## src/rtl/doorlock_param_pkg.sv

```systemverilog
`default_nettype none
// ============================================================================
// Module      : doorlock_pkg
// Description : Shared definitions for the doorlock_param controller:
//               FSM state encoding, button-index width helper and a
//               one-hot-to-index decoder.
// Revision    : 1.0 - initial release
// ============================================================================
package doorlock_pkg;

    typedef logic [2:0] state_t;

    localparam state_t c_ST_IDLE  = 3'd0;
    localparam state_t c_ST_ENTER = 3'd1;
    localparam state_t c_ST_AUTH  = 3'd2;
    localparam state_t c_ST_PROG  = 3'd3;
    localparam state_t c_ST_OK    = 3'd4;
    localparam state_t c_ST_FAIL  = 3'd5;
    localparam state_t c_ST_LOCK  = 3'd6;

    // Width of a digit value; a single-button keypad still needs one bit.
    function automatic int bt_width(input int n);
        return (n > 1) ? $clog2(n) : 1;
    endfunction

    // Index of the lowest set bit. Multi-bit presses are flagged as wrong
    // separately, so the choice of bit only matters for what gets stored
    // while reprogramming.
    function automatic int unsigned oh_to_idx(input logic [31:0] vec);
        int unsigned idx;
        idx = 0;
        for (int i = 31; i >= 0; i--) begin
            if (vec[i]) idx = $unsigned(i);
        end
        return idx;
    endfunction

endpackage
`default_nettype wire

```

## src/rtl/doorlock_param_if.sv

```systemverilog
`default_nettype none
// ============================================================================
// Module      : doorlock_param_if
// Description : Keypad / LED bundle of the door-lock controller.
//               master : drives start, prog, bt; observes the LED outputs
//               slave  : the controller itself
//   start     - session request level (rising edge opens a session)
//   prog      - 1 = reprogram session, sampled with the start edge
//   bt        - raw button levels, synchronous to clk
//   led_digit - per-digit progress (thermometer)
//   led_ok    - success pulse
//   led_fail  - failure pulse
//   led_lock  - lockout active
//   busy      - controller not idle
// Revision    : 1.0 - initial release
// ============================================================================
interface doorlock_param_if #(
    parameter int N_BT     = 3,
    parameter int CODE_LEN = 3
);
    logic                start;
    logic                prog;
    logic [N_BT-1:0]     bt;
    logic [CODE_LEN-1:0] led_digit;
    logic                led_ok;
    logic                led_fail;
    logic                led_lock;
    logic                busy;

    modport master (
        output start, prog, bt,
        input  led_digit, led_ok, led_fail, led_lock, busy
    );

    modport slave (
        input  start, prog, bt,
        output led_digit, led_ok, led_fail, led_lock, busy
    );
endinterface
`default_nettype wire

```

## src/rtl/doorlock_param_edge.sv

```systemverilog
`default_nettype none
// ============================================================================
// Module      : doorlock_edge
// Description : WIDTH-bit two-flop rising-edge detector. o_rise is high for
//               exactly one cycle, the cycle after i_sig was first seen high;
//               a held input produces one pulse only.
//   clk    - system clock
//   n_rst  - asynchronous active-low reset
//   i_sig  - input levels, synchronous to clk
//   o_rise - per-bit rising-edge pulse
// Revision    : 1.0 - initial release
// ============================================================================
module doorlock_edge
    import doorlock_pkg::*;
#(
    parameter int WIDTH = 1
) (
    input  logic             clk,
    input  logic             n_rst,
    input  logic [WIDTH-1:0] i_sig,
    output logic [WIDTH-1:0] o_rise
);
    logic [WIDTH-1:0] r_d1;
    logic [WIDTH-1:0] r_d2;

    always_ff @(posedge clk or negedge n_rst) begin
        if (!n_rst) begin
            r_d1 <= '0;
            r_d2 <= '0;
        end else begin
            r_d1 <= i_sig;
            r_d2 <= r_d1;
        end
    end

    assign o_rise = r_d1 & ~r_d2;

endmodule
`default_nettype wire

```

## src/rtl/doorlock_param.sv

```systemverilog
`default_nettype none
// ============================================================================
// Module      : doorlock_param
// Description : Parametrised keypad door-lock controller. N_BT buttons enter
//               a CODE_LEN-digit code held in a reprogrammable register;
//               progress, OK/FAIL and lockout are shown on registered LEDs.
//   clk   - system clock, rising edge
//   n_rst - asynchronous active-low reset
//   bus   - doorlock_param_if.slave (start, prog, bt in; LEDs, busy out)
// Optional feature macro: DOORLOCK_LOCKOUT_EN
//   defined   - MAX_FAIL consecutive failures lock the keypad for LOCK_CYC
//   undefined - unlimited retries, led_lock tied low
// Revision    : 1.0 - initial release
// ============================================================================
module doorlock_param
    import doorlock_pkg::*;
#(
    parameter int N_BT       = 3,
    parameter int CODE_LEN   = 3,
    parameter logic [CODE_LEN*bt_width(N_BT)-1:0] DEF_CODE = {2'd1, 2'd0, 2'd2},
    parameter int TIMEOUT    = 16,
    parameter int RESULT_CYC = 4,
    parameter int MAX_FAIL   = 3,
    parameter int LOCK_CYC   = 64
) (
    input logic clk,
    input logic n_rst,
    doorlock_param_if.slave bus
);
    localparam int c_BT_W  = bt_width(N_BT);
    localparam int c_IDX_W = (CODE_LEN > 1) ? $clog2(CODE_LEN) : 1;
    localparam int c_TMR_W = $clog2(TIMEOUT + 1);
    localparam int c_RES_W = (RESULT_CYC > 1) ? $clog2(RESULT_CYC) : 1;
    localparam int c_CODE_W = CODE_LEN * c_BT_W;

    localparam logic [c_IDX_W-1:0] c_LAST_IDX = c_IDX_W'(CODE_LEN - 1);
    localparam logic [c_TMR_W-1:0] c_TMR_MAX  = c_TMR_W'(TIMEOUT);
    localparam logic [c_RES_W-1:0] c_RES_LAST = c_RES_W'(RESULT_CYC - 1);

    // Registered state
    state_t                r_state;
    logic                  r_busy;
    logic [c_IDX_W-1:0]    r_idx;
    logic                  r_match;
    logic [c_TMR_W-1:0]    r_timer;
    logic [c_RES_W-1:0]    r_res_cnt;
    logic [c_CODE_W-1:0]   r_code;
    logic [c_CODE_W-1:0]   r_new_code;
    logic [CODE_LEN-1:0]   r_led_digit;
    logic                  r_led_ok;
    logic                  r_led_fail;

    // Combinational decode
    logic [N_BT-1:0]       w_bt_on;
    logic                  w_start_on;
    logic                  w_press;
    logic                  w_single;
    logic [c_BT_W-1:0]     w_digit;
    logic [c_BT_W-1:0]     w_code_digit;
    logic [c_CODE_W-1:0]   w_new_code;
    logic                  w_in_session;
    logic                  w_timeout;
    logic                  w_accept;
    logic                  w_done;
    logic                  w_match_nxt;
    logic                  w_to_ok;
    logic                  w_to_fail;
    logic                  w_to_prog;
    logic                  w_res_done;
    state_t                w_state_nxt;

    doorlock_edge #(.WIDTH(N_BT)) u_bt_edge (
        .clk    (clk),
        .n_rst  (n_rst),
        .i_sig  (bus.bt),
        .o_rise (w_bt_on)
    );

    doorlock_edge #(.WIDTH(1)) u_start_edge (
        .clk    (clk),
        .n_rst  (n_rst),
        .i_sig  (bus.start),
        .o_rise (w_start_on)
    );

    always_comb begin
        w_press      = |w_bt_on;
        w_single     = $onehot(w_bt_on);
        w_digit      = c_BT_W'(oh_to_idx(32'(w_bt_on)));
        w_code_digit = r_code[r_idx*c_BT_W +: c_BT_W];

        // Code as it will look once the current press is stored
        w_new_code = r_new_code;
        w_new_code[r_idx*c_BT_W +: c_BT_W] = w_digit;

        w_in_session = (r_state == c_ST_ENTER) || (r_state == c_ST_AUTH) ||
                       (r_state == c_ST_PROG);
        // Timeout is evaluated before the press so it wins a same-cycle tie
        w_timeout    = w_in_session && (r_timer == c_TMR_MAX);
        w_accept     = w_in_session && !w_timeout && w_press;
        w_done       = w_accept && (r_idx == c_LAST_IDX);
        // A multi-button press can never match, whatever the code holds
        w_match_nxt  = r_match && w_single && (w_digit == w_code_digit);

        w_to_ok   = w_done && (((r_state == c_ST_ENTER) && w_match_nxt) ||
                               (r_state == c_ST_PROG));
        w_to_prog = w_done && (r_state == c_ST_AUTH) && w_match_nxt;
        w_to_fail = w_timeout ||
                    (w_done && (r_state != c_ST_PROG) && !w_match_nxt);

        w_res_done = ((r_state == c_ST_OK) || (r_state == c_ST_FAIL)) &&
                     (r_res_cnt == c_RES_LAST);
    end

`ifdef DOORLOCK_LOCKOUT_EN
    localparam int c_FAIL_W = $clog2(MAX_FAIL + 1);
    localparam int c_LOCK_W = (LOCK_CYC > 1) ? $clog2(LOCK_CYC) : 1;
    localparam logic [c_FAIL_W-1:0] c_FAIL_MAX  = c_FAIL_W'(MAX_FAIL);
    localparam logic [c_LOCK_W-1:0] c_LOCK_LAST = c_LOCK_W'(LOCK_CYC - 1);

    logic [c_FAIL_W-1:0] r_fail_cnt;
    logic [c_LOCK_W-1:0] r_lock_cnt;
    logic                r_led_lock;
    logic                w_lock_hit;
    logic                w_lock_done;

    // fail_cnt already includes the failure being displayed
    assign w_lock_hit  = (r_fail_cnt >= c_FAIL_MAX);
    assign w_lock_done = (r_state == c_ST_LOCK) && (r_lock_cnt == c_LOCK_LAST);

    always_ff @(posedge clk or negedge n_rst) begin
        if (!n_rst) begin
            r_fail_cnt <= '0;
            r_lock_cnt <= '0;
            r_led_lock <= 1'b0;
        end else begin
            if (w_to_ok || w_lock_done) begin
                r_fail_cnt <= '0;
            end else if (w_to_fail && (r_fail_cnt != c_FAIL_MAX)) begin
                r_fail_cnt <= r_fail_cnt + 1'b1;
            end

            if ((r_state != c_ST_LOCK) && (w_state_nxt == c_ST_LOCK)) begin
                r_led_lock <= 1'b1;
                r_lock_cnt <= '0;
            end else if (r_state == c_ST_LOCK) begin
                if (w_lock_done) begin
                    r_led_lock <= 1'b0;
                end else begin
                    r_lock_cnt <= r_lock_cnt + 1'b1;
                end
            end
        end
    end

    assign bus.led_lock = r_led_lock;
`else
    // Lockout parameters and state are meaningless in this build
    logic w_unused_cfg;
    assign w_unused_cfg = (MAX_FAIL != 0) ^ (LOCK_CYC != 0) ^
                          (c_ST_LOCK != c_ST_IDLE);
    assign bus.led_lock = 1'b0;
`endif

    always_comb begin
        w_state_nxt = r_state;
        case (r_state)
            c_ST_IDLE: begin
                if (w_start_on) w_state_nxt = bus.prog ? c_ST_AUTH : c_ST_ENTER;
            end
            c_ST_ENTER, c_ST_AUTH, c_ST_PROG: begin
                if (w_to_fail)      w_state_nxt = c_ST_FAIL;
                else if (w_to_ok)   w_state_nxt = c_ST_OK;
                else if (w_to_prog) w_state_nxt = c_ST_PROG;
            end
            c_ST_OK: begin
                if (w_res_done) w_state_nxt = c_ST_IDLE;
            end
            c_ST_FAIL: begin
`ifdef DOORLOCK_LOCKOUT_EN
                if (w_res_done) w_state_nxt = w_lock_hit ? c_ST_LOCK : c_ST_IDLE;
`else
                if (w_res_done) w_state_nxt = c_ST_IDLE;
`endif
            end
`ifdef DOORLOCK_LOCKOUT_EN
            c_ST_LOCK: begin
                if (w_lock_done) w_state_nxt = c_ST_IDLE;
            end
`endif
            default: w_state_nxt = c_ST_IDLE;
        endcase
    end

    always_ff @(posedge clk or negedge n_rst) begin
        if (!n_rst) begin
            r_state     <= c_ST_IDLE;
            r_busy      <= 1'b0;
            r_idx       <= '0;
            r_match     <= 1'b0;
            r_timer     <= '0;
            r_res_cnt   <= '0;
            r_code      <= DEF_CODE;
            r_new_code  <= '0;
            r_led_digit <= '0;
            r_led_ok    <= 1'b0;
            r_led_fail  <= 1'b0;
        end else begin
            r_state <= w_state_nxt;
            r_busy  <= (w_state_nxt != c_ST_IDLE);

            if ((r_state == c_ST_IDLE) && w_start_on) begin
                r_idx   <= '0;
                r_match <= 1'b1;
                r_timer <= '0;
            end else if (w_to_prog) begin
                // Authenticated: restart digit entry for the new code
                r_idx       <= '0;
                r_match     <= 1'b1;
                r_timer     <= '0;
                r_led_digit <= '0;
            end else if (w_accept) begin
                r_idx              <= r_idx + 1'b1;
                r_match            <= w_match_nxt;
                r_timer            <= '0;
                r_led_digit[r_idx] <= 1'b1;
                if (r_state == c_ST_PROG) r_new_code <= w_new_code;
            end else if (w_in_session) begin
                r_timer <= r_timer + 1'b1;
            end

            // Only a completed PROG session commits; timeouts leave the code
            if (w_to_ok && (r_state == c_ST_PROG)) r_code <= w_new_code;

            if ((r_state != c_ST_IDLE) && (w_state_nxt == c_ST_IDLE)) begin
                r_led_digit <= '0;
            end

            if (w_to_ok) begin
                r_led_ok  <= 1'b1;
                r_res_cnt <= '0;
            end else if (w_to_fail) begin
                r_led_fail <= 1'b1;
                r_res_cnt  <= '0;
            end else if ((r_state == c_ST_OK) || (r_state == c_ST_FAIL)) begin
                if (w_res_done) begin
                    r_led_ok   <= 1'b0;
                    r_led_fail <= 1'b0;
                end else begin
                    r_res_cnt <= r_res_cnt + 1'b1;
                end
            end
        end
    end

    assign bus.led_digit = r_led_digit;
    assign bus.led_ok    = r_led_ok;
    assign bus.led_fail  = r_led_fail;
    assign bus.busy      = r_busy;

endmodule
`default_nettype wire

```

## src/flat_wrapper.sv

```systemverilog
// flat-port wrapper written by rule: the top's interface ports become plain ports
module doorlock_param_flat import doorlock_pkg::*;
#(
    parameter int N_BT       = 3,
    parameter int CODE_LEN   = 3,
    parameter logic [CODE_LEN*bt_width(N_BT)-1:0] DEF_CODE = {2'd1, 2'd0, 2'd2},
    parameter int TIMEOUT    = 16,
    parameter int RESULT_CYC = 4,
    parameter int MAX_FAIL   = 3,
    parameter int LOCK_CYC   = 64
)
  (clk, n_rst, bus_start, bus_prog, bus_bt, bus_led_digit, bus_led_ok, bus_led_fail, bus_led_lock, bus_busy);
  doorlock_param_if #(.N_BT(N_BT), .CODE_LEN(CODE_LEN)) bus_i ();
  input logic clk;
  input logic n_rst;
  input wire logic [$bits(bus_i.start)-1:0] bus_start;
  input wire logic [$bits(bus_i.prog)-1:0] bus_prog;
  input wire logic [$bits(bus_i.bt)-1:0] bus_bt;
  output wire logic [$bits(bus_i.led_digit)-1:0] bus_led_digit;
  output wire logic [$bits(bus_i.led_ok)-1:0] bus_led_ok;
  output wire logic [$bits(bus_i.led_fail)-1:0] bus_led_fail;
  output wire logic [$bits(bus_i.led_lock)-1:0] bus_led_lock;
  output wire logic [$bits(bus_i.busy)-1:0] bus_busy;
  assign bus_i.start = bus_start;
  assign bus_i.prog = bus_prog;
  assign bus_i.bt = bus_bt;
  assign bus_led_digit = bus_i.led_digit;
  assign bus_led_ok = bus_i.led_ok;
  assign bus_led_fail = bus_i.led_fail;
  assign bus_led_lock = bus_i.led_lock;
  assign bus_busy = bus_i.busy;
  doorlock_param #(.N_BT(N_BT), .CODE_LEN(CODE_LEN), .DEF_CODE(DEF_CODE), .TIMEOUT(TIMEOUT), .RESULT_CYC(RESULT_CYC), .MAX_FAIL(MAX_FAIL), .LOCK_CYC(LOCK_CYC)) u_core (.clk(clk), .n_rst(n_rst), .bus(bus_i));
endmodule
```

## config.mk

```make
export PLATFORM = asap7
export DESIGN_NAME = doorlock_param_flat
export DESIGN_NICKNAME = d
export VERILOG_FILES = /design/src/rtl/doorlock_param_pkg.sv /design/src/rtl/doorlock_param_if.sv /design/src/rtl/doorlock_param_edge.sv /design/src/rtl/doorlock_param.sv /design/src/flat_wrapper.sv
export SDC_FILE = /design/constraint.sdc
export NUM_CORES = 1
export LEC_CHECK = 0
export ABC_AREA = 1
export CORE_AREA = 3 3 10.7 10.9
export CORNER = TC
export CTS_CLUSTER_DIAMETER = 50
export DETAILED_ROUTE_END_ITERATION = 8
export DIE_AREA = 0 0 13.7 13.9
export DONT_BUFFER_PORTS = 1
export GPL_TIMING_DRIVEN = 0
export PLACE_DENSITY_LB_ADDON = 0.05
export SYNTH_ARGS = -nofsm -noshare
export SYNTH_HDL_FRONTEND = slang
export SYNTH_SLANG_ARGS = --single-unit
```

## constraint.sdc

```tcl
# times in ps, capacitances in fF
create_clock -name clk -period 590 [get_ports clk]
set_input_delay 88.5 -clock clk [delete_from_list [all_inputs] [get_ports clk]]
set_output_delay 88.5 -clock clk [all_outputs]
set_load 5 [all_outputs]
```

== After elaboration in Yosys (flattened, before gate mapping) ==
Index checks and enable logic that the tools add are counted.
Storage, ports and cells
  bits in registers: 39
  bits of input ports: 7
  output and inout port bits: 7
  logic and storage cells: 128
Cells by class
  add/sub/neg operators: 6
  $lt $le $gt $ge: 2
  equal/unequal tests: 14
  shifts and indexed selects: 3
  multiplexer cells: 36
  bitwise logic cells: 8
  reductions and logical operators: 44
Operators by type and width (number)
  3-bit negation with 34-bit output: 1
  2-bit by 34-bit variable shift with 6-bit output (first input constant): 1
  2-bit by 34-bit variable part select with 6-bit output: 1
  3-bit two-way mux: 9
  2-bit two-way mux: 11
  5-bit two-way mux: 4
  1-bit logical AND: 17
  3-bit nonzero test: 5
  1-bit two-way mux: 9
  3-bit case mux with 3 select lines: 1
  2-bit nonzero test: 4
  6-bit bitwise mux: 1
  3-bit by 2-bit equality test with 1-bit output (second input constant): 2
  3-bit equality test (second input constant): 2
  3-bit logical NOT: 2
  3-bit AND reduction: 2
  3-bit OR reduction: 2
  6-bit by 4-bit variable part select with 2-bit output: 1
  5-bit by 1-bit adder with 5-bit output (second input constant): 1
  5-bit equality test (second input constant): 1
  1-bit logical OR: 5
  2-bit by 1-bit adder with 2-bit output (second input constant): 2
  2-bit equality test (second input constant): 2
  1-bit NOT: 4
  other kinds (21): 23

== Depth between registers and ports, before layout ==
Gate-level depths: netlist of run 1.
  depth after elaboration: 18
  gate-level depth with buffers: 15
  gate-level depth less buffers: 14

== Cells and area by module ==
A second synthesis of run 1 with hierarchy kept.
Second synthesis, totals
  cell total of the unflattened synthesis: 234
  area, all modules: 32.120 um2
Modules (own cells, without submodules)
  doorlock_param: times used 1, cells an instance 212, area an instance 27.950 um2, seq. area each 10.993 um2
  doorlock_edge at u_core.u_bt_edge: times used 1, cells an instance 16, area an instance 3.106 um2, seq. area each 2.274 um2
  doorlock_edge at u_core.u_start_edge: times used 1, cells an instance 6, area an instance 1.064 um2, seq. area each 0.758 um2

== Worst setup path before layout of run 1 ==
OpenSTA, ideal clock, no wires.
  path type: reg2reg
  start point: reg u_core.r_idx[0]
  end point: reg u_core.r_led_digit[1], in the netlist u_core.bus.led_digit[1]
  setup time: 24.4 ps
  arrival time: 308.8 ps
  data required time: 565.6 ps
  setup slack: 256.8 ps
  cell stages (with the launch flop): 15
  buffers on the path: 1
  cell sequence: DFFASRHQNx1 > BUFx12f > INVx8 > NOR2x2 > NAND2x1 > NAND2x1 > XOR2x2 > INVx2 > OAI21x1 > NAND2x2 > INVx2 > AOI21x1 > NAND2x2 > NOR2x2 > AOI21x1
On the way
  longest elaborated chain between the ends: 13
  elaborated cells between the ends (all ways): 33
  classes of those cells: 2 x order compare; 3 x eq/ne; 1 x shift; 10 x mux; 1 x bitwise; 16 x reduce/logical
Ends and longest elaborated chain
  start, declared: line doorlock_param.sv:43  | logic [c_IDX_W-1:0] r_idx;
  start signal, assigned: line doorlock_param.sv:223  | r_idx <= r_idx + 1'b1;
  6-bit by 4-bit variable part select with 2-bit output: line doorlock_param.sv:90  | w_code_digit = r_code[r_idx*c_BT_W +: c_BT_W];
  2-bit equality test: line doorlock_param.sv:103  | w_match_nxt = r_match && w_single && (w_digit == w_code_digit);
  1-bit logical AND: line doorlock_param.sv:103
  1-bit logical AND: line doorlock_param.sv:105  | w_to_ok = w_done && (((r_state == c_ST_ENTER) && w_match_nxt) ||
  1-bit logical OR: line doorlock_param.sv:105
  1-bit logical AND: line doorlock_param.sv:105
  3-bit two-way mux: line doorlock_param.sv:173  | else if (w_to_ok) w_state_nxt = c_ST_OK;
  3-bit two-way mux: line doorlock_param.sv:172  | if (w_to_fail) w_state_nxt = c_ST_FAIL;
  3-bit case mux with 3 select lines: line doorlock_param.sv:167  | case (r_state)
  3-bit logical NOT: line doorlock_param.sv:235  | if ((r_state != c_ST_IDLE) && (w_state_nxt == c_ST_IDLE)) begin
  1-bit logical AND: line doorlock_param.sv:235
  2-bit inequality test (no line) or 3-bit nonzero test (tied branches)
  2-bit AND reduction (no line)
  end signal, assigned: line doorlock_param.sv:221  | r_led_digit <= '0;
  end signal, assigned by index: line doorlock_param.sv:226  | r_led_digit[r_idx] <= 1'b1;
  end signal, assigned: line doorlock_param.sv:236  | r_led_digit <= '0;
  end, declared: line doorlock_param.sv:49  | logic [CODE_LEN-1:0] r_led_digit;
Several ways; a longest one is shown, not always the timed one. The select of a mux whose other input is x is not followed.
A chain may end at the register's enable or synchronous reset.

== Worst setup path in the final report of run 1 ==
  start point: reg u_core.r_state[1]
  end point: reg u_core.r_led_digit[1], in the netlist u_core.bus.led_digit[1]
On the way
  longest elaborated chain between the ends: 18
  elaborated cells between the ends (all ways): 42
  classes of those cells: 7 x eq/ne; 9 x mux; 26 x reduce/logical
Ends and longest elaborated chain
  start, declared: line doorlock_param.sv:41  | state_t r_state;
  start signal, assigned: line doorlock_param.sv:197  | r_state <= c_ST_IDLE;
  start signal, assigned: line doorlock_param.sv:209  | r_state <= w_state_nxt;
  3-bit by 1-bit equality test with 1-bit output or 3-bit by 2-bit equality test with 1-bit output (tied branches)
  1-bit logical OR (2 in a row): line doorlock_param.sv:96  | w_in_session = (r_state == c_ST_ENTER) || (r_state == c_ST_AUTH) ||
  1-bit logical AND: line doorlock_param.sv:99  | w_timeout = w_in_session && (r_timer == c_TMR_MAX);
  1-bit logical NOT: line doorlock_param.sv:100  | w_accept = w_in_session && !w_timeout && w_press;
  1-bit logical AND (2 in a row): line doorlock_param.sv:100
  1-bit logical AND: line doorlock_param.sv:101  | w_done = w_accept && (r_idx == c_LAST_IDX);
  1-bit logical AND (2 in a row): line doorlock_param.sv:107  | w_to_prog = w_done && (r_state == c_ST_AUTH) && w_match_nxt;
  3-bit two-way mux: line doorlock_param.sv:174  | else if (w_to_prog) w_state_nxt = c_ST_PROG;
  3-bit two-way mux: line doorlock_param.sv:173
  3-bit two-way mux: line doorlock_param.sv:172
  3-bit case mux with 3 select lines: line doorlock_param.sv:167
  3-bit logical NOT: line doorlock_param.sv:235
  1-bit logical AND: line doorlock_param.sv:235
  2-bit inequality test (no line) or 3-bit nonzero test (tied branches)
  2-bit AND reduction (no line)
Several ways; a longest one is shown, not always the timed one. The select of a mux whose other input is x is not followed.

==> results of run 1 <==
[cells by family (layout without fill, tap and decap cells)]
group	count (synthesis)	in the layout	share of synthesized area
flops	37	37	0.4474
buf+inv	54	63	0.09535
compound gates	49	49	0.1665
xor+xnor	2	2	0.01023
other cells	2	38	0.002791
simple gates	85	85	0.2777
[metrics by stage]
| stage | util | setup slack [ps] |
|---|---|---|
| 3_3_place_gp | 0.5961 | 228.3 |
| 4_1_cts | 0.6081 | 225.9 |
| 2_1_floorplan | - | 256.8 |
| 6_report | 0.6094 | 223.4 |
| 5_1_grt | 0.6094 | 211.5 |
| 3_5_place_dp | 0.5961 | 226.8 |
[cells in the mapped netlist (all sizes together), types with 2 or more instances]
| master | n |
|---|---|
| NAND2 | 25 |
| NOR3 | 2 |
| BUF | 5 |
| NAND3 | 4 |
| AOI21 | 8 |
| AO21 | 18 |
| OAI22 | 3 |
| OA21 | 5 |
| AND3 | 12 |
| OR3 | 4 |
| INV | 49 |
| AND4 | 2 |
| XOR2 | 2 |
| NOR2 | 29 |
| DFFASRHQN | 37 |
| OAI21 | 14 |
| AND2 | 5 |
[sequential cells by signal, indices dropped and copies added, names as in the netlist, 3 cells and up]
register and cells:
u_core.r_state 3, u_core.bus.led_digit 3, u_core.r_code 6, u_core.r_new_code 4
u_core.u_bt_edge.r_d2 3, u_core.r_timer 5, u_core.u_bt_edge.r_d1 3
[layer usage]
layer	share of wire	up-vias	track usage
M1	-	761	-
M2	0.40	1092	0.06658
M3	0.48	50	0.06332
M4	0.093	12	0.01747
M5	0.028	0	0.009629
M6	0	0	0
M7	0	-	0
[final timing paths]
check / start / to / slack [ps] / cells past startpoint
worst max-delay path: u_core.r_state[1]$_DFF_PN0_ / u_core.bus.led_digit[1]$_DFFE_PN0P_ / 223 / 11
worst min-delay path: n_rst / u_core.bus.led_digit[2]$_DFFE_PN0P_ / 8 / 0
worst max register to register: u_core.r_state[1]$_DFF_PN0_ / u_core.bus.led_digit[1]$_DFFE_PN0P_ / 223 / 11
worst min register to register: u_core.u_start_edge.r_d1$_DFF_PN0_ / u_core.u_start_edge.r_d2$_DFF_PN0_ / 48 / 1
max in group asynchronous: n_rst / u_core.r_new_code[3]$_DFFE_PN0P_ / 537 / 1
min in group clk: bus_bt[0] / u_core.u_bt_edge.r_d1[0]$_DFF_PN0_ / 12 / 0
[layout by cell type (no fill, tap or decap), types with 2 or more instances in the layout]
| cell type | count |
|---|---|
| OR3x1 | 4 |
| DFFASRHQNx1 | 37 |
| NAND2x1 | 20 |
| OAI22x1 | 3 |
| OAI21x1 | 14 |
| NOR2x2 | 5 |
| AOI21x1 | 8 |
| NOR2x1 | 24 |
| AND2x2 | 4 |
| INVx1 | 38 |
| XOR2x2 | 2 |
| BUFx2 | 9 |
| OA21x2 | 5 |
| INVx3 | 3 |
| NAND3x1 | 3 |
| NOR3x1 | 2 |
| INVx2 | 8 |
| AND3x1 | 12 |
| AND4x1 | 2 |
| NAND2x2 | 5 |
| TIEHIx1 | 37 |
| AO21x1 | 18 |
[where the power goes]
group          total (mW)  internal, mW  switching [mW]
sequential          0.105        0.0894          0.0157
clock              0.0409        0.0158          0.0251
combinational       0.156        0.0579          0.0980
total               0.302         0.163           0.139
[critical path, delay by kind of cell, from the launching register on]
kind,cells,cell delay [ps]
AOI/OAI and AO/OA,4,100
and+or+nand+nor,5,105
buffers and inverters,2,53
DFF,1,89
[final cells by class]
| cell class | instances | area [um2] |
|---|---|---|
| Buffer | 5 | 0.5686 |
| Clock buffer | 6 | 0.5395 |
| Clock inverter | 2 | 0.1604 |
| Fill cell | 351 | 22.64 |
| Inverter | 49 | 2.420 |
| Multi-Input combinational cell | 136 | 14.24 |
| Sequential cell | 37 | 14.03 |
| Tap cell | 56 | 1.633 |
| Tie cell | 38 | 1.662 |
| Timing Repair Buffer | 1 | 0.07290 |
[repair_timing]
action | 4_1_cts | 5_1_grt
hold endpoints to repair | 0 | 11
setup endpoints to repair | 0 | 0
hold buffers | 0 | 1
==> results_dict.tcl, run 1 <==
set metrics [dict create \
    hp-class "input pin to asynchronous set/reset pin" \
    drive_above_1_share 0.1788 \
    tritoncts "done" \
    wl_per_cell_um 1.497 \
    gp_congestion 0.5385 \
    cts_made_buffers 5 \
    htreeDepth 2 \
    fin_cells 330 \
    start_util 0.5407 \
    fin_skew_ps 5.560 \
    outcome "complete, no violations" \
    cap_viol_max_count 0 \
    drv_slew 0 \
    power_density_mw_per_mm2 8547 \
    critPathRequiredTime_ps 626 \
    worst_pin_slew_ps 66.64 \
    hpwl_um 391.1 \
    period_share 0.6213 \
    synth_area_um2 31.35 \
    syn2layout_area_growth_pct 12.70 \
    grt_overflow 0 \
    antenna_left 0 \
    grt_pass1_wl_um 835 \
    power_uw 301.9 \
    place_inst 321 \
    clockBufferDepth 2 \
    grt_start_max_net_pins 38 \
    synthArstFlopShare 1.000 \
    yosysSeqAreaShare 0.4474 \
    p_leak_nw 23.15 \
    cp_slowest_cell "DFFASRHQNx1" \
    core_area_um2 57.97 \
    post-route-min-period_ps 366.6 \
    wl_m3_um 235 \
    syn_area_per_cell_um2 0.1369 \
    finalSetupTns_ps 0 \
    synth.distinct_cells 31 \
    grt_pass1_vias 1836 \
    synth-seq-cells 37 \
    worstSetupPathType "register to register" \
    setup_viol 0 \
    rsz0062_at_grt "no" \
    clock-sinks 37 \
    die_y_um 13.90 \
    vias 1915 \
    cp_cell_sequence "INVx2 > OAI21x1 > AOI21x1 > NAND3x1 > INVx1 > NAND3x1 > AOI21x1 > NOR3x1 > NAND2x2 > NOR2x2 > AOI21x1" \
    pin_count 14 \
    clock_latency_ps 53 \
    crit_fanout 6 \
    rows 28 \
    cts-resized-gates 0 \
    dr.pass1.iters 3 \
    port-buffer-count 0 \
    cp-start-kind "register" \
    cpMostUsedCell "AOI21x1" \
    synth_top_cell_by_area "DFFASRHQNx1" \
    cts_setup_buffers 0 \
    nNetsFinal 280 \
    vias_per_cell 5.803 \
    ys_warn_count 1 \
    relSlewSlack 0.7918 \
    slowest_delay_ps 89 \
    m2Wirelength_um 197 \
    hold_slack_ps 7.890 \
    routed-wl-m4_um 46 \
    arrival_ps 402 \
    synth_ff_type "DFFASRHQNx1" \
    max_freq_mhz 2728 \
    grt_usage 0.03228 \
    first_iter_violations 33 \
    path_clk_slew_ps 33 \
    synth_cells 229 \
    die_x_um 13.70 \
    die_area_um2 190.4 \
    synth_area_leaders "DFFASRHQNx1 (45%), NOR2x1 (6.7%), NAND2x1 (5.6%), INVx1 (5.3%), OAI21x1 (5.2%)" \
    placed_area_um2 34.55 \
    postLayoutCellArea_um2 35.33 \
    finalHoldViolations 0 \
    diodes 0 \
    end_kind "register" \
    yosysTopAreaCellShare 0.4474 \
    cts.root.buffer_cell "BUFx2" \
    drt_drc_violations_left 0 \
    finalWirelength_um 494 \
    max-vdd-ir-drop_uv 1773 \
]
No activity file was read; power rests on OpenSTA's default activity.
==> run 2, diff against run 1 <==
==> constraint.sdc (replaced) <==
# times in ps, capacitances in fF
create_clock -name clk -period 310 [get_ports clk]
set_input_delay 46.5 -clock clk [delete_from_list [all_inputs] [get_ports clk]]
set_output_delay 46.5 -clock clk [all_outputs]
set_load 5 [all_outputs]
==> results_dict.tcl, run 2 (same netlist as run 1, synthesis figures left out) <==
set metrics [dict create \
    die_area_um2 190.4 \
    grt_overflow 0 \
    crit_buf_inv 4 \
    worst_pin_slew_ps 161.6 \
    hpwl_um 384.8 \
    max_freq_mhz 2889 \
    port-buffer-count 0 \
    outcome "finished, violations left" \
    end_kind "register" \
    clock-sinks 37 \
    critPathTopFamily "simple AND/OR/NAND/NOR gates" \
    grt_usage 0.03370 \
    crit_fanout 6 \
    worstSetupPathType "register to register" \
    p_leak_nw 26.65 \
    rr_startpoint "u_core.r_idx[0]$_DFFE_PN0P_" \
    syn2layout_area_growth_pct 20.28 \
    cts_made_buffers 5 \
    slowest_delay_ps 67 \
    cp_slowest_cell "DFFASRHQNx1" \
    htreeDepth 2 \
    post-place-ws_ps -54.75 \
    core_area_um2 57.97 \
    power_density_mw_per_mm2 16590 \
    wl_m3_um 251 \
    post-route-min-period_ps 346.1 \
    nNetsFinal 301 \
    clock_latency_ps 53 \
    cts.root.buffer_cell "BUFx2" \
    die_x_um 13.70 \
    setup_viol 7 \
    drv_slew 0 \
    gp_congestion 0.5292 \
    max-vdd-ir-drop_uv 4224 \
    grt_start_max_net_pins 38 \
    power_uw 625.6 \
    utilization 0.6504 \
    cp-start-kind "register" \
    hp-class "input pin to register" \
    highest_layer "M5" \
    violations "negative setup slack" \
    hold_slack_ps 5.801 \
    critPathRequiredTime_ps 343 \
    place_inst 321 \
    m2Wirelength_um 193 \
    diodes 0 \
    wl_per_cell_um 1.425 \
    cp-startpoint "u_core.r_idx[0]$_DFFE_PN0P_" \
    finalSetupTns_ps -169.0 \
    clockBufferDepth 2 \
    fin_skew_ps 5.562 \
    largest_reg_flops 6 \
    top_register "u_core.r_code" \
    cap_viol_max_count 0 \
    rows 28 \
    cp_cell_sequence "BUFx12 > INVx8 > NOR2x2 > NAND2x1 > NAND2x1 > XOR2x2 > INVx2 > OAI21x1 > NAND2x2 > INVx2 > AOI21x1 > NAND2x2 > NOR2x2 > AOI21x1" \
    vias_per_cell 5.524 \
    arrival_ps 379 \
    routed-wl-m4_um 44 \
    finalWirelength_um 500 \
    grt_pass1_wl_um 856 \
    fin_cells 351 \
    die_y_um 13.90 \
    path_clk_slew_ps 34 \
    final_cell_mix "DFFASRHQNx1 (37), TIEHIx1 (37), INVx1 (36), NOR2x1 (23)" \
    placed_area_um2 34.54 \
    grt_pass1_vias 1871 \
    pin_count 14 \
    hp-start "bus_bt[1]" \
    tritoncts "done" \
    drt_drc_violations_left 0 \
    rsz0062_at_grt "yes" \
    relSlewSlack 0.4949 \
    dr.pass1.iters 2 \
    worst_slack_ps -36.08 \
    antenna_left 0 \
    vias 1939 \
    finalHoldViolations 0 \
    drive_above_1_share 0.2610 \
    postLayoutCellArea_um2 37.70 \
    biggestRegsByFlops "u_core.r_code: 6 flops, u_core.r_timer: 5 flops, u_core.r_new_code: 4 flops" \
    period_share 1.116 \
    start_util 0.5407 \
    first_iter_violations 60 \
]
==> run 2: changes by cell type in the layout (fill, tap and decap cells not counted), sizes merged <==
cell  previous run  this run
BUF             12        35
INV             51        49
==> run 2: per-layer routing <==
metal | up-vias | track usage
M7 | - | 0
M6 | 0 | 0
M5 | 0 | 0.009211
M4 | 13 | 0.01788
M3 | 51 | 0.06551
M2 | 1073 | 0.07128
M1 | 802 | -
==> run 2: power breakdown <==
part           leakage [nW]  switching, mW  internal (mW)
logic                  19.6          0.199          0.134
registers              5.93         0.0260          0.170
clock network          1.13         0.0451         0.0514
==> run 2: final timing paths <==
check,slack (ps),to,cells after the start
setup / recovery,-36,u_core.bus.led_digit[2]$_DFFE_PN0P_,14
hold / removal,6,u_core.u_bt_edge.r_d1[1]$_DFF_PN0_,2
setup reg to reg,-36,u_core.bus.led_digit[2]$_DFFE_PN0P_,14
hold reg to reg,49,u_core.u_start_edge.r_d2$_DFF_PN0_,1
max in group asynchronous,214,u_core.r_code[4]$_DFFE_PN1P_,1
min in group asynchronous,16,u_core.r_timer[2]$_DFFE_PN0P_,1
==> run 2: timing repair <==
item	in CTS	in global routing
setup buffers	10	4
resized for setup	3	7
cloned	0	0
setup endpoints to repair	17	19
hold endpoints to repair	42	0
hold buffers	10	0
pin swaps	10	8
==> run 2: area by class of cell <==
cell class,count,area [um2]
plain buffers,4,0.4666
clock buffers,8,0.9185
fillers,329,20.27
inverters,49,2.449
multi-input cells,136,14.57
flip-flops and latches,37,14.03
well taps,56,1.633
tie cells,38,1.662
repair buffers,23,1.983
==> run 2: worst register-to-register path, stage delays in order (launching register included) <==
cell	delay, ps
DFFASRHQNx1	67
BUFx12	33
INVx8	10
NOR2x2	13
NAND2x1	18
NAND2x1	13
XOR2x2	41
INVx2	12
OAI21x1	18
NAND2x2	21
INVx2	14
AOI21x1	16
NAND2x2	16
NOR2x2	20
AOI21x1	15
